===== config.mk =====
export PLATFORM = asap7
export DESIGN_NAME = atten_mix_scheduler
export DESIGN_NICKNAME = d
export VERILOG_FILES = /design/src/rtl/atten_mix_scheduler.sv
export SDC_FILE = /design/constraint.sdc
export NUM_CORES = 1
export LEC_CHECK = 0
export BUFFER_PORTS_ARGS = -buffer_cell BUFx2_ASAP7_75t_R
export CAP_MARGIN = 20
export CELL_PAD_IN_SITES_DETAIL_PLACEMENT = 1
export CELL_PAD_IN_SITES_GLOBAL_PLACEMENT = 1
export CORE_MARGIN = 1
export CORE_UTILIZATION = 30
export CORNER = TC
export CTS_BUF_LIST = BUFx8_ASAP7_75t_R
export CTS_CLUSTER_SIZE = 10
export DETAILED_ROUTE_END_ITERATION = 7
export PLACE_DENSITY_LB_ADDON = 0.1
export SETUP_SLACK_MARGIN = 15.0
export SLEW_MARGIN = 20
export SYNTH_ARGS = -nofsm -noshare
export SYNTH_HDL_FRONTEND = slang
export SYNTH_SLANG_ARGS = --single-unit

===== constraint.sdc =====
# times in ps, capacitances in fF
create_clock -name clk -period 340 [get_ports clk]
set_clock_uncertainty 10 [all_clocks]
set_input_delay 17 -clock clk [delete_from_list [all_inputs] [get_ports clk]]
set_output_delay 17 -clock clk [all_outputs]
set_load 1 [all_outputs]

===== src/rtl/atten_mix_scheduler.sv =====
// ---------------------------------------------------------------------------
// atten_mix_scheduler
//
// Shares one combinational attenuation lookup (4-bit code -> amplitude,
// 2 dB/step, all-ones = silence) among all PSG channels. On a sample strobe
// it snapshots the channel output bits and commits the staged attenuation
// codes. It then walks the channels one per cycle through the lookup,
// accumulates the amplitudes and publishes one mixed sample.
//
// Optional build macro: ATTEN_RAMP_EN
//   defined   : at each commit every active code steps one code toward its
//               staged code, so volume changes are click-free.
//   undefined : active codes take the staged codes directly at commit.
//
// Handshake: start is a single-cycle strobe with no ready. It is accepted
//   only when the FSM is IDLE at the sampling edge. A start seen in any
//   other state is dropped, and overrun pulses for one cycle. mix_valid is
//   a one-cycle pulse that marks the cycle in which mix_out takes a new
//   value. mix_out holds that value until the next frame completes.
//
// Ports:
//   clk         system clock
//   reset       asynchronous active-high reset
//   start       sample strobe, begins one mix frame
//   chan_in     current 1-bit output of each channel
//   wr_en       attenuation register write strobe
//   wr_chan     target channel of the write (out-of-range is ignored)
//   wr_atten    attenuation code to write
//   lut_in      to the shared lookup's in
//   lut_control to the shared lookup's control
//   lut_out     from the shared lookup (combinational)
//   mix_out     last completed mixed sample
//   mix_valid   one-cycle pulse when mix_out updates
//   busy        high while a frame is in progress
//   overrun     one-cycle pulse when start is ignored
// ---------------------------------------------------------------------------
module atten_mix_scheduler #(
  parameter int CHANNELS     = 4,
  parameter int CONTROL_BITS = 4,
  parameter int VOLUME_BITS  = 15,
  localparam int IDX_BITS    = $clog2(CHANNELS),
  localparam int SUM_BITS    = VOLUME_BITS + $clog2(CHANNELS)
) (
  input  logic                    clk,
  input  logic                    reset,
  input  logic                    start,
  input  logic [CHANNELS-1:0]     chan_in,
  input  logic                    wr_en,
  input  logic [IDX_BITS-1:0]     wr_chan,
  input  logic [CONTROL_BITS-1:0] wr_atten,
  output logic                    lut_in,
  output logic [CONTROL_BITS-1:0] lut_control,
  input  logic [VOLUME_BITS-1:0]  lut_out,
  output logic [SUM_BITS-1:0]     mix_out,
  output logic                    mix_valid,
  output logic                    busy,
  output logic                    overrun
);

  typedef enum logic [1:0] {
    ST_IDLE = 2'd0,
    ST_SCAN = 2'd1,
    ST_DONE = 2'd2
  } state_t;

  state_t                  state_q;
  logic [CONTROL_BITS-1:0] staged_q [CHANNELS];
  logic [CONTROL_BITS-1:0] active_q [CHANNELS];
  logic [CHANNELS-1:0]     snap_q;
  logic [IDX_BITS-1:0]     idx_q;
  logic [SUM_BITS-1:0]     acc_q;
  logic [SUM_BITS-1:0]     mix_q;
  logic                    valid_q;
  logic                    overrun_q;

  logic [SUM_BITS-1:0]     acc_d;
  logic [IDX_BITS-1:0]     idx_d;
  logic                    wr_ok;
  logic                    scan_last;

  // Out-of-range channel numbers only exist when CHANNELS is not a power of two.
  assign wr_ok     = wr_en && (int'(wr_chan) < CHANNELS);
  assign acc_d     = acc_q + {{(SUM_BITS-VOLUME_BITS){1'b0}}, lut_out};
  assign idx_d     = idx_q + IDX_BITS'(1);
  assign scan_last = (idx_q == IDX_BITS'(CHANNELS-1));

  // The lookup is driven straight from registers so the lookup result is
  // usable in the same cycle. Outside SCAN it is parked at silence.
  assign lut_in      = (state_q == ST_SCAN) ? snap_q[idx_q]   : 1'b0;
  assign lut_control = (state_q == ST_SCAN) ? active_q[idx_q] : '1;

  assign mix_out   = mix_q;
  assign mix_valid = valid_q;
  assign overrun   = overrun_q;
  assign busy      = (state_q != ST_IDLE);

  always_ff @(posedge clk or posedge reset) begin
    if (reset) begin
      state_q   <= ST_IDLE;
      snap_q    <= '0;
      idx_q     <= '0;
      acc_q     <= '0;
      mix_q     <= '0;
      valid_q   <= 1'b0;
      overrun_q <= 1'b0;
      for (int i = 0; i < CHANNELS; i++) begin
        staged_q[i] <= '1;
        active_q[i] <= '1;
      end
    end else begin
      valid_q   <= 1'b0;
      overrun_q <= 1'b0;

      // The commit below reads staged_q before this write lands, so a write
      // coinciding with a commit only affects the following frame.
      if (wr_ok) begin
        staged_q[wr_chan] <= wr_atten;
      end

      unique case (state_q)
        ST_IDLE: begin
          if (start) begin
            snap_q  <= chan_in;
            acc_q   <= '0;
            idx_q   <= '0;
            state_q <= ST_SCAN;
            for (int i = 0; i < CHANNELS; i++) begin
`ifdef ATTEN_RAMP_EN
              if (active_q[i] < staged_q[i]) begin
                active_q[i] <= active_q[i] + CONTROL_BITS'(1);
              end else if (active_q[i] > staged_q[i]) begin
                active_q[i] <= active_q[i] - CONTROL_BITS'(1);
              end
`else
              active_q[i] <= staged_q[i];
`endif
            end
          end
        end
        ST_SCAN: begin
          acc_q <= acc_d;
          idx_q <= idx_d;
          if (scan_last) begin
            state_q <= ST_DONE;
          end
        end
        ST_DONE: begin
          mix_q   <= acc_q;
          valid_q <= 1'b1;
          state_q <= ST_IDLE;
        end
        default: begin
          state_q <= ST_IDLE;
        end
      endcase

      if (start && (state_q != ST_IDLE)) begin
        overrun_q <= 1'b1;
      end
    end
  end

endmodule


==> flow_summary.json, run 1 <==
{
  "status": "finished with violations",
  "violations": "setup timing",
  "placed_area_um2": 77.1,
  "worst_pin_slew_ps": 211,
  "ant_nets": 0,
  "synth_comb_area_leader": "compound AO/OA/AOI/OAI gates",
  "finalWirelength_um": 1520,
  "num-nets-final": 662,
  "worst-path-buf-inv": 2,
  "cp-start-kind": "flip-flop",
  "vias": 4763,
  "syn_inst": 470,
  "power_density_nw_per_um2": 20000,
  "port_buffers": 53,
  "critPathArrivalTime_ps": 381,
  "drive_above_1_share": 0.418,
  "synth-adder-area-share": 0.0109,
  "yosysWarnings": 1,
  "critPathMaxFanout": 3,
  "grt_pass1_wl_um": 2420,
  "hpwl_um": 1090,
  "grt_max_degree": 55,
  "cts-htree-levels": 3,
  "ys_types": 38,
  "rsz0062_at_grt": "true",
  "crit_slowest_cell": "DFFASRHQNx1",
  "clock_latency_ps": 55,
  "stdcell_count": 745,
  "holdCritPathClass": "in2reg",
  "wl_m4_um": 72,
  "ioPinCount": 54,
  "cts_root_buf": "BUFx8",
  "fp.dieW_um": 16.9,
  "syn_to_final_growth_pct": 22.6,
  "cts_num_sinks": 76,
  "rows": 54,
  "clk_pin_slew_ps": 18,
  "wl_per_cell_um": 2.04,
  "synth_area_leaders": "DFFASRHQNx1, OA21x2, NAND2x1, AND2x2, OR3x1",
  "synth_compound_area_frac": 0.250,
  "synth_top_area_share": 0.432,
  "yosysSeqAreaShare": 0.432,
  "rr_startpoint": "acc_q[0]",
  "wl_m3_um": 779,
  "path_class": "reg2reg",
  "crit_family": "simple AND/OR/NAND/NOR gates",
  "drc_errors": 0,
  "grt-ovfl-total": 0,
  "setup_viol": 4,
  "dr.pass1.iters": 2,
  "slew_headroom": 0.341,
  "cpPeakStageDelay_ps": 63,
  "period_minus_slack_ps": 355,
  "wl_m2_um": 630,
  "yosys.area_share.simple": 0.189,
  "finalCritPeriodShare": 1.04,
  "max_cap_violations": 0,
  "insertedDiodeCount": 0,
  "numCtsBuffers": 9,
  "synth-xor-area-share": 0.0516,
  "cellLeakagePower_uw": 0.0550,
  "critical_path.cell_chain": "INVx2 > AND2x4 > FAx1 > INVx1 > MAJx2 > AOI211x1 > NOR3x1 > OR2x2 > XNOR2x1 > OA211x2 > AOI21x1",
  "dieArea_um2": 286,
  "syn_area_um2": 66.7,
  "critPathCaptureType": "flip-flop",
  "preCtsSetupSlack_ps": -27.9,
  "start_util": 0.308,
  "cts_buffer_depth": 2,
  "setup_ws_ps": -14.9,
  "grt_usage": 0.0668,
  "min_from": "lut_out[11]",
  "tns_ps": -48.6,
  "final-hold-violation-count": 0,
  "final_cell_area_um2": 81.8,
  "core_area_um2": 217,
  "drt-initial-drc-count": 61,
  "synth_top_area_cell": "DFFASRHQNx1",
  "cp-startpoint": "acc_q[0]",
  "syn_avg_cell_area_um2": 0.142,
  "fmaxAchievable_mhz": 2820,
  "gp_congestion": 0.553,
  "place_inst": 702,
  "dieHeight_um": 16.9,
  "cp_data_required_time_ps": 366,
  "finalMaxSlewViolations": 0,
  "irDropWorstVdd_v": 0.00359,
  "ys_ff_latch": 76,
  "cts_tree": "done",
  "vias_per_cell": 6.39,
  "grt_pass1_vias": 4694
}
## cells by family (layout without fill, tap and decap cells)
logic type	count (synthesis)	count (layout)
compound gates	143	143
simple gates	140	140
buf+inv	84	176
flops	76	76
xor+xnor	21	21
fa+ha+maj	5	5
other cells	1	76
## power by group
part / switching, µW / internal (µW) / leakage, µW
clock: 108 / 117 / 0.00311
sequential: 71.8 / 422 / 0.0139
combinational: 440 / 477 / 0.0380
total: 620 / 1010 / 0.0550
## Yosys cell counts (all sizes together)
cell type,number
XNOR2,16
OR3,32
FA,1
AO22,3
AND2,32
NAND2,49
NOR3,3
AO32,2
OAI22,1
AO211,2
NAND3,1
OR2,6
AOI22,1
AND4,3
OA211,22
MAJ,4
DFFASRHQN,76
AND3,11
AO21,22
OAI21,10
OA31,7
TIEHI,1
INV,63
AO222,1
XOR2,5
OA21,54
AOI211,3
AO31,1
AOI21,14
OR4,1
BUF,21
NOR2,2
## metrics by stage
stage          utilization  power, µW  hold slack (ps)
6_report             0.378       1630             3.67
5_1_grt              0.378       1710             3.13
4_1_cts              0.377       1650             1.43
3_5_place_dp         0.356       1390             34.4
3_3_place_gp         0.356       1390             34.3
2_1_floorplan            -       1220             13.8
## flip-flops by register name, summed over array words and instances, names as in the netlist
| signal | flops |
|---|---|
| acc_q | 17 |
| active_q | 16 |
| idx_q | 2 |
| mix_out | 17 |
| mix_valid | 1 |
| overrun | 1 |
| snap_q | 4 |
| staged_q | 16 |
| state_q | 2 |
## layer usage
layer	GRT usage	part of all wire
M7	0	0
M4	0.0196	0.047
M6	0	0
M3	0.139	0.51
M5	0.0164	0.024
M2	0.150	0.41
## worst min-delay path: cells and delay by family
family          cells  cell delay [ps]
compound gates      2               25
xor+xnor            1               18
buf+inv             1               22
## path summary, 6_finish.rpt
path                                endpoint  slack, ps  cells past startpoint
worst max-delay path               acc_q[10]        -15                     11
worst min-delay path               acc_q[11]          4                      4
worst max register to register     acc_q[10]        -15                     11
worst min register to register  active_q[10]         48                      1
max in group asynchronous        active_q[6]        210                      3
min in group asynchronous           idx_q[0]         17                      3
## what timing repair did
item | 4_1_cts | 5_1_grt
setup endpoints to repair | 12 | 13
gates resized for setup | 8 | 0
setup buffers | 5 | 2
endpoints found under the hold margin | 25 | 0
pin swaps | 15 | 8
hold buffers | 20 | 0
## final cells by class
class / count / area [µm²]
fill: 1305 / 135
multi-input combinational: 309 / 33.6
sequential: 76 / 28.8
timing repair buffer: 97 / 7.65
tie: 76 / 3.32
tap: 108 / 3.15
inverter: 63 / 2.89
clock buffer: 11 / 1.92
clock inverter: 5 / 0.423
## cell usage in the layout (no fill, tap or decap), types with 2 or more instances in the layout
cell,instances
AOI21x1,14
AO21x1,21
NAND2x1,49
TIEHIx1,76
BUFx2,73
AND2x2,30
AND3x1,11
BUFx8,11
OA21x2,54
AO211x2,2
AND4x1,3
XNOR2x1,4
BUFx3,20
XNOR2x2,12
INVx3,3
INVx2,5
NOR3x1,3
AO22x1,3
AND2x4,2
INVx1,57
OAI21x1,10
MAJx2,4
AO32x1,2
OA211x2,22
BUFx6f,4
OR3x1,32
DFFASRHQNx1,76
OA31x2,7
XOR2x2,4
OR2x2,6
AOI211x1,3
Note: power is estimated with default switching activity, not from simulation.
==> run 2, diff against run 1 <==
--- a/config.mk
+++ b/config.mk
@@ -5,6 +5,7 @@
 export SDC_FILE = /design/constraint.sdc
 export NUM_CORES = 1
 export LEC_CHECK = 0
+export ABC_AREA = 1
 export BUFFER_PORTS_ARGS = -buffer_cell BUFx2_ASAP7_75t_R
 export CAP_MARGIN = 20
 export CELL_PAD_IN_SITES_DETAIL_PLACEMENT = 1
@@ -16,7 +17,7 @@
 export CTS_CLUSTER_SIZE = 10
 export DETAILED_ROUTE_END_ITERATION = 7
 export PLACE_DENSITY_LB_ADDON = 0.1
-export SETUP_SLACK_MARGIN = 15.0
+export SETUP_SLACK_MARGIN = 20.0
 export SLEW_MARGIN = 20
 export SYNTH_ARGS = -nofsm -noshare
 export SYNTH_HDL_FRONTEND = slang
==> run 2 against run 1 <==
Effect of this change:
- the flow now finishes without violations
- non-clock buffer count decreased by 14
- utilization decreased by 0.69 points
- combinational power decreased by 11%
- largest cell class unchanged
==> flow_summary.json, run 2 <==
{
  "synth_compound_area_frac": 0.211,
  "yosysSeqAreaShare": 0.436,
  "core_area_um2": 216,
  "cts_tree": "done",
  "finalMaxSlewViolations": 0,
  "gp_congestion": 0.521,
  "worst_pin_slew_ps": 192,
  "cts-htree-levels": 3,
  "most-common-layout-cells": "INVx1, DFFASRHQNx1, TIEHIx1",
  "tns_ps": 0,
  "grt_pass1_vias": 4462,
  "wl_m2_um": 568,
  "crit_slowest_cell": "DFFASRHQNx1",
  "clock_latency_ps": 54,
  "irDropWorstVdd_v": 0.00358,
  "layout_commonest_cell": "INVx1",
  "synth-xor-area-share": 0.0518,
  "dieHeight_um": 16.8,
  "cts_post_setup_buffers_inserted": 0,
  "power_density_nw_per_um2": 18900,
  "syn_avg_cell_area_um2": 0.133,
  "synth-main-ff-cell": "DFFASRHQNx1",
  "synth-adder-area-share": 0.00507,
  "dieArea_um2": 284,
  "ys_ff_latch": 76,
  "clk_pin_slew_ps": 19,
  "rows": 54,
  "insertedDiodeCount": 0,
  "worst-path-buf-inv": 2,
  "ant_nets": 0,
  "cts_buffer_depth": 2,
  "place_inst": 725,
  "grt_max_degree": 48,
  "drt-initial-drc-count": 48,
  "cp_data_required_time_ps": 361,
  "status": "finished, final reports clean",
  "n_fill_cell": 1336,
  "grt-ovfl-total": 0,
  "path_class": "reg2reg",
  "synth_comb_area_leader": "simple AND/OR/NAND/NOR gates",
  "vias_per_cell": 5.70,
  "yosys.area_share.simple": 0.213,
  "numCtsBuffers": 9,
  "critPathArrivalTime_ps": 318,
  "slew_headroom": 0.399,
  "synthTopCellsByCount": "INVx1, DFFASRHQNx1, NOR2x1",
  "wl_m4_um": 48,
  "r2r_slack_ps": 43,
  "fp.dieW_um": 16.8,
  "synth_top_area_cell": "DFFASRHQNx1",
  "grt_usage": 0.0624,
  "syn_to_final_growth_pct": 21.0,
  "wl_per_cell_um": 1.78,
  "drc_errors": 0,
  "num-nets-final": 678,
  "stdcell_count": 761,
  "finalCritPeriodShare": 0.873,
  "final_cell_area_um2": 80.0,
  "cellLeakagePower_uw": 0.0489,
  "drive_above_1_share": 0.239,
  "dr.pass1.iters": 2,
  "hpwl_um": 1070,
  "start_util": 0.307,
  "syn_inst": 496,
  "syn_area_um2": 66.1,
  "final-hold-violation-count": 0,
  "fin_util": 0.371,
  "synth_area_leaders": "DFFASRHQNx1, NOR2x1, AO21x1, INVx1, OAI21x1",
  "holdCritPathClass": "in2async",
  "port_buffers": 53,
  "critPathMaxFanout": 3,
  "grt_pass1_wl_um": 2240,
  "ioPinCount": 54,
  "yosysWarnings": 1,
  "vias": 4338,
  "critPathCaptureType": "flip-flop",
  "synth_top_area_share": 0.436,
  "wl_m3_um": 700,
  "yosysMostFrequentCell": "INVx1",
  "setup_viol": 0,
  "rsz0062_at_grt": "false",
  "max_cap_violations": 0,
  "fmaxAchievable_mhz": 3370,
  "ys_async_sr_fraction": 1.00,
  "cpPeakStageDelay_ps": 65,
  "ys_types": 31,
  "crit_family": "compound AO/OA/AOI/OAI gates",
  "period_minus_slack_ps": 297,
  "cp-start-kind": "flip-flop",
  "placed_area_um2": 76.1,
  "finalWirelength_um": 1360,
  "critical_path.cell_chain": "NOR2x1 > FAx1 > INVx1 > OAI21x1 > AOI21x1 > INVx1 > OAI21x1 > XNOR2x2 > OAI22x1",
  "cts_root_buf": "BUFx8",
  "cts_num_sinks": 76
}
## run 2: changes by cell type after synthesis, moves of 18 or more
cell / before / now
AO21x1: 21 / 61
OR3x1: 32 / 10
OAI21x1: 10 / 32
OA211x2: 22 / 4
OA21x2: 54 / 2
NOR2x1: 2 / 73
AND2x2: 32 / 12
INVx1: 60 / 88
## run 2: repair_timing
action,4_1_cts,5_1_grt
endpoints found under the hold margin,31,0
resized for setup,1,0
endpoints found under the setup margin,4,0
hold buffers,20,0
## run 2: metrics by stage
step	hold slack [ps]	setup WS, ps	total power [µW]
floorplan	13.8	43.2	1170
finish	4.61	43.2	1510
global route	2.16	28.7	1590
CTS	2.63	40.1	1530
detailed placement	32.2	41.8	1320
global placement	32.1	48.6	1310
## run 2: kinds of logic (layout without fill, tap and decap cells)
kind of cell	after synthesis	count (layout)
AOI/OAI and AO/OA	133	133
xor gates and xnor gates	21	21
adders and majority gates	2	2
buffers and inverters	110	192
DFF	76	76
other	1	76
and+or+nand+nor	153	153
## run 2: per-layer routing
| layer | vias up | GRT usage | part of all wire |
|---|---|---|---|
| M2 | 2413 | 0.139 | 0.42 |
| M4 | 41 | 0.0137 | 0.035 |
| M7 | - | 0 | 0 |
| M3 | 113 | 0.131 | 0.52 |
| M1 | 1771 | - | - |
| M5 | 0 | 0.0192 | 0.028 |
| M6 | 0 | 0 | 0 |
## run 2: area by class of cell
cell class	instances	area (µm²)	share of cell area
multi-input combinational	309	31.8	0.398
sequential	76	28.8	0.360
timing repair buffer	83	6.31	0.0789
inverter	93	4.18	0.0523
tie	76	3.32	0.0416
tap	108	3.15	0.0394
clock buffer	9	1.57	0.0197
clock inverter	7	0.831	0.0104
## run 2: where the power goes
group / leakage, µW / total (µW) / internal (µW) / switching (µW)
registers: 0.0127 / 486 / 400 / 86.6
logic: 0.0334 / 817 / 362 / 455
clock network: 0.00286 / 211 / 101 / 110
total: 0.0489 / 1510 / 862 / 651
## run 2: worst register-to-register path, stage delays in order (launching register included)
cell and delay, ps:
DFFASRHQNx1 65, NOR2x1 23, FAx1 21, INVx1 20
OAI21x1 17, AOI21x1 23, INVx1 20, OAI21x1 23
XNOR2x2 40, OAI22x1 12
## run 2: path summary, 6_finish.rpt
kind | from | to | depth (start not counted)
max reg2reg | acc_q[0] | acc_q[8] | 9
min | reset | idx_q[1] | 3
min in group clk | lut_out[0] | acc_q[0] | 4
min reg2reg | acc_q[16] | acc_q[16] | 1
max in group asynchronous | reset | mix_out[7] | 4
max | acc_q[0] | acc_q[8] | 9
==> run 3, diff against run 2 <==
--- a/config.mk
+++ b/config.mk
@@ -5,7 +5,6 @@
 export SDC_FILE = /design/constraint.sdc
 export NUM_CORES = 1
 export LEC_CHECK = 0
-export ABC_AREA = 1
 export BUFFER_PORTS_ARGS = -buffer_cell BUFx2_ASAP7_75t_R
 export CAP_MARGIN = 20
 export CELL_PAD_IN_SITES_DETAIL_PLACEMENT = 1
==> run 3 against run 2 <==
Effect of this change:
- the flow now finishes with violations (setup timing)
- sequential share of layout area is 0.85 points lower
- final area is 2.4% higher
- highest routed layer unchanged
- first-iteration DRC count increased by 31%
- total power grew 7.6%
- sequential power hardly changed
- largest cell class unchanged
- worst hold slack worse by 2.8 ps
- non-clock buffer count rose by 18
- critical path depth grew 2
- clock power barely moved
==> flow_summary.json, run 3 (same netlist as run 1, synthesis figures left out) <==
{
  "dr.pass1.iters": 3,
  "grt_max_degree": 46,
  "violations": "setup timing",
  "num-nets-final": 666,
  "max_cap_violations": 0,
  "busiest_layer": "M2",
  "grt_use_m3": 0.135,
  "slew_headroom": 0.447,
  "most-common-layout-cells": "DFFASRHQNx1, TIEHIx1, BUFx2",
  "dieHeight_um": 16.9,
  "grt_util_m4": 0.0181,
  "clock_latency_ps": 55,
  "setup_ws_ps": -17.1,
  "vias_per_cell": 6.40,
  "grt-ovfl-total": 0,
  "cts_num_sinks": 76,
  "fmaxAchievable_mhz": 2800,
  "vias": 4792,
  "status": "finished with violations",
  "irDropWorstVdd_v": 0.00453,
  "grt_pass1_wl_um": 2390,
  "n_fill_cell": 1313,
  "dieArea_um2": 286,
  "finalMaxSlewViolations": 0,
  "rsz0062_at_grt": "true",
  "reg2reg_to": "acc_q[14]",
  "holdWs_ps": 1.83,
  "r2r_slack_ps": -17,
  "core_area_um2": 217,
  "cts_buffer_depth": 2,
  "path_class": "reg2reg",
  "fp.dieW_um": 16.9,
  "grt_pass1_vias": 4744,
  "wl_per_cell_um": 2.01,
  "cp-start-kind": "flip-flop",
  "wl_m3_um": 765,
  "finalCritPeriodShare": 1.05,
  "cts_root_buf": "BUFx8",
  "cellLeakagePower_uw": 0.0552,
  "placed_area_um2": 77.4,
  "drt-initial-drc-count": 63,
  "cp-startpoint": "acc_q[0]",
  "wl_m2_um": 627,
  "rr_startpoint": "acc_q[0]",
  "drive_above_1_share": 0.421,
  "cp_data_required_time_ps": 366,
  "gp_congestion": 0.566,
  "start_util": 0.308,
  "numCtsBuffers": 9,
  "m2_usage": 0.149,
  "finalWirelength_um": 1500,
  "critPathArrivalTime_ps": 383,
  "grt_usage": 0.0655,
  "hpwl_um": 1110,
  "worst_pin_slew_ps": 177,
  "port_buffers": 53,
  "cts_tree": "done",
  "ant_nets": 0,
  "insertedDiodeCount": 0,
  "syn_to_final_growth_pct": 22.8,
  "drc_errors": 0,
  "holdCritPathClass": "in2async",
  "endpoint": "acc_q[14]",
  "cts-htree-levels": 3,
  "setup_viol": 6,
  "critPathCaptureType": "flip-flop",
  "ioPinCount": 54,
  "critPathMaxFanout": 3,
  "period_minus_slack_ps": 357,
  "clk_pin_slew_ps": 18,
  "rows": 54,
  "power_density_nw_per_um2": 19900,
  "final_cell_area_um2": 81.9,
  "wl_m4_um": 72,
  "r2r_cells": 11,
  "final-hold-violation-count": 0
}
## run 3: worst max-delay path, stage by stage (launching register included)
cell         delay, ps
DFFASRHQNx1         65
INVx2               15
AND2x4              20
FAx1                21
INVx1               16
MAJx2               28
AOI211x1            26
NOR3x1              30
OA31x2              39
XOR2x2              29
OA21x2              25
OAI21x1             11
## run 3: worst min path at each step
stage / slack (ps) / depth (start not counted) / endpoint
2_1_floorplan: 14 / 1 / overrun
3_3_place_gp: 35 / 2 / snap_q[0]
3_5_place_dp: 35 / 2 / snap_q[0]
4_1_cts: 2 / 4 / acc_q[11]
5_1_grt: 3 / 4 / acc_q[11]
6_report: 2 / 3 / mix_out[0]
## run 3: layout make-up
| type | count | area (µm²) | area share |
|---|---|---|---|
| clock buffers | 9 | 1.57 | 0.0192 |
| clock inverters | 7 | 0.627 | 0.00765 |
| inverters | 63 | 2.89 | 0.0352 |
| multi-input cells | 309 | 33.6 | 0.410 |
| flip-flops and latches | 76 | 28.8 | 0.352 |
| well taps | 108 | 3.15 | 0.0384 |
| tie cells | 76 | 3.32 | 0.0406 |
| repair buffers | 101 | 7.95 | 0.0970 |
## run 3: per-stage QoR
stage	setup TNS (ps)	total power [µW]	cells	setup WS, ps	utilization
global route	-142	1700	749	-28.7	0.378
global placement	-57.3	1390	707	-23.6	0.357
detailed placement	-70.4	1400	707	-27.8	0.357
floorplan	-28.0	1220	545	-14.4	-
CTS	-80.3	1630	747	-19.0	0.377
finish	-62.0	1630	749	-17.1	0.378
## run 3: routing by layer
layer,vias to the layer above,part of all wire
M1,1822,-
M2,2782,0.42
M3,143,0.51
M4,45,0.048
M5,0,0.025
M6,0,0
M7,-,0
## run 3: repair_timing
item | in CTS | in global routing
resized for setup | 6 | 3
pin swaps | 13 | 8
endpoints found under the hold margin | 35 | 0
setup buffers | 4 | 2
endpoints found under the setup margin | 16 | 18
hold buffers | 20 | 0
## run 3: power by group
part | leakage [µW] | total (µW) | internal (µW) | switching (µW)
Combinational | 0.0384 | 930 | 481 | 448
Sequential | 0.0139 | 488 | 421 | 67.0
Clock | 0.00289 | 211 | 101 | 110
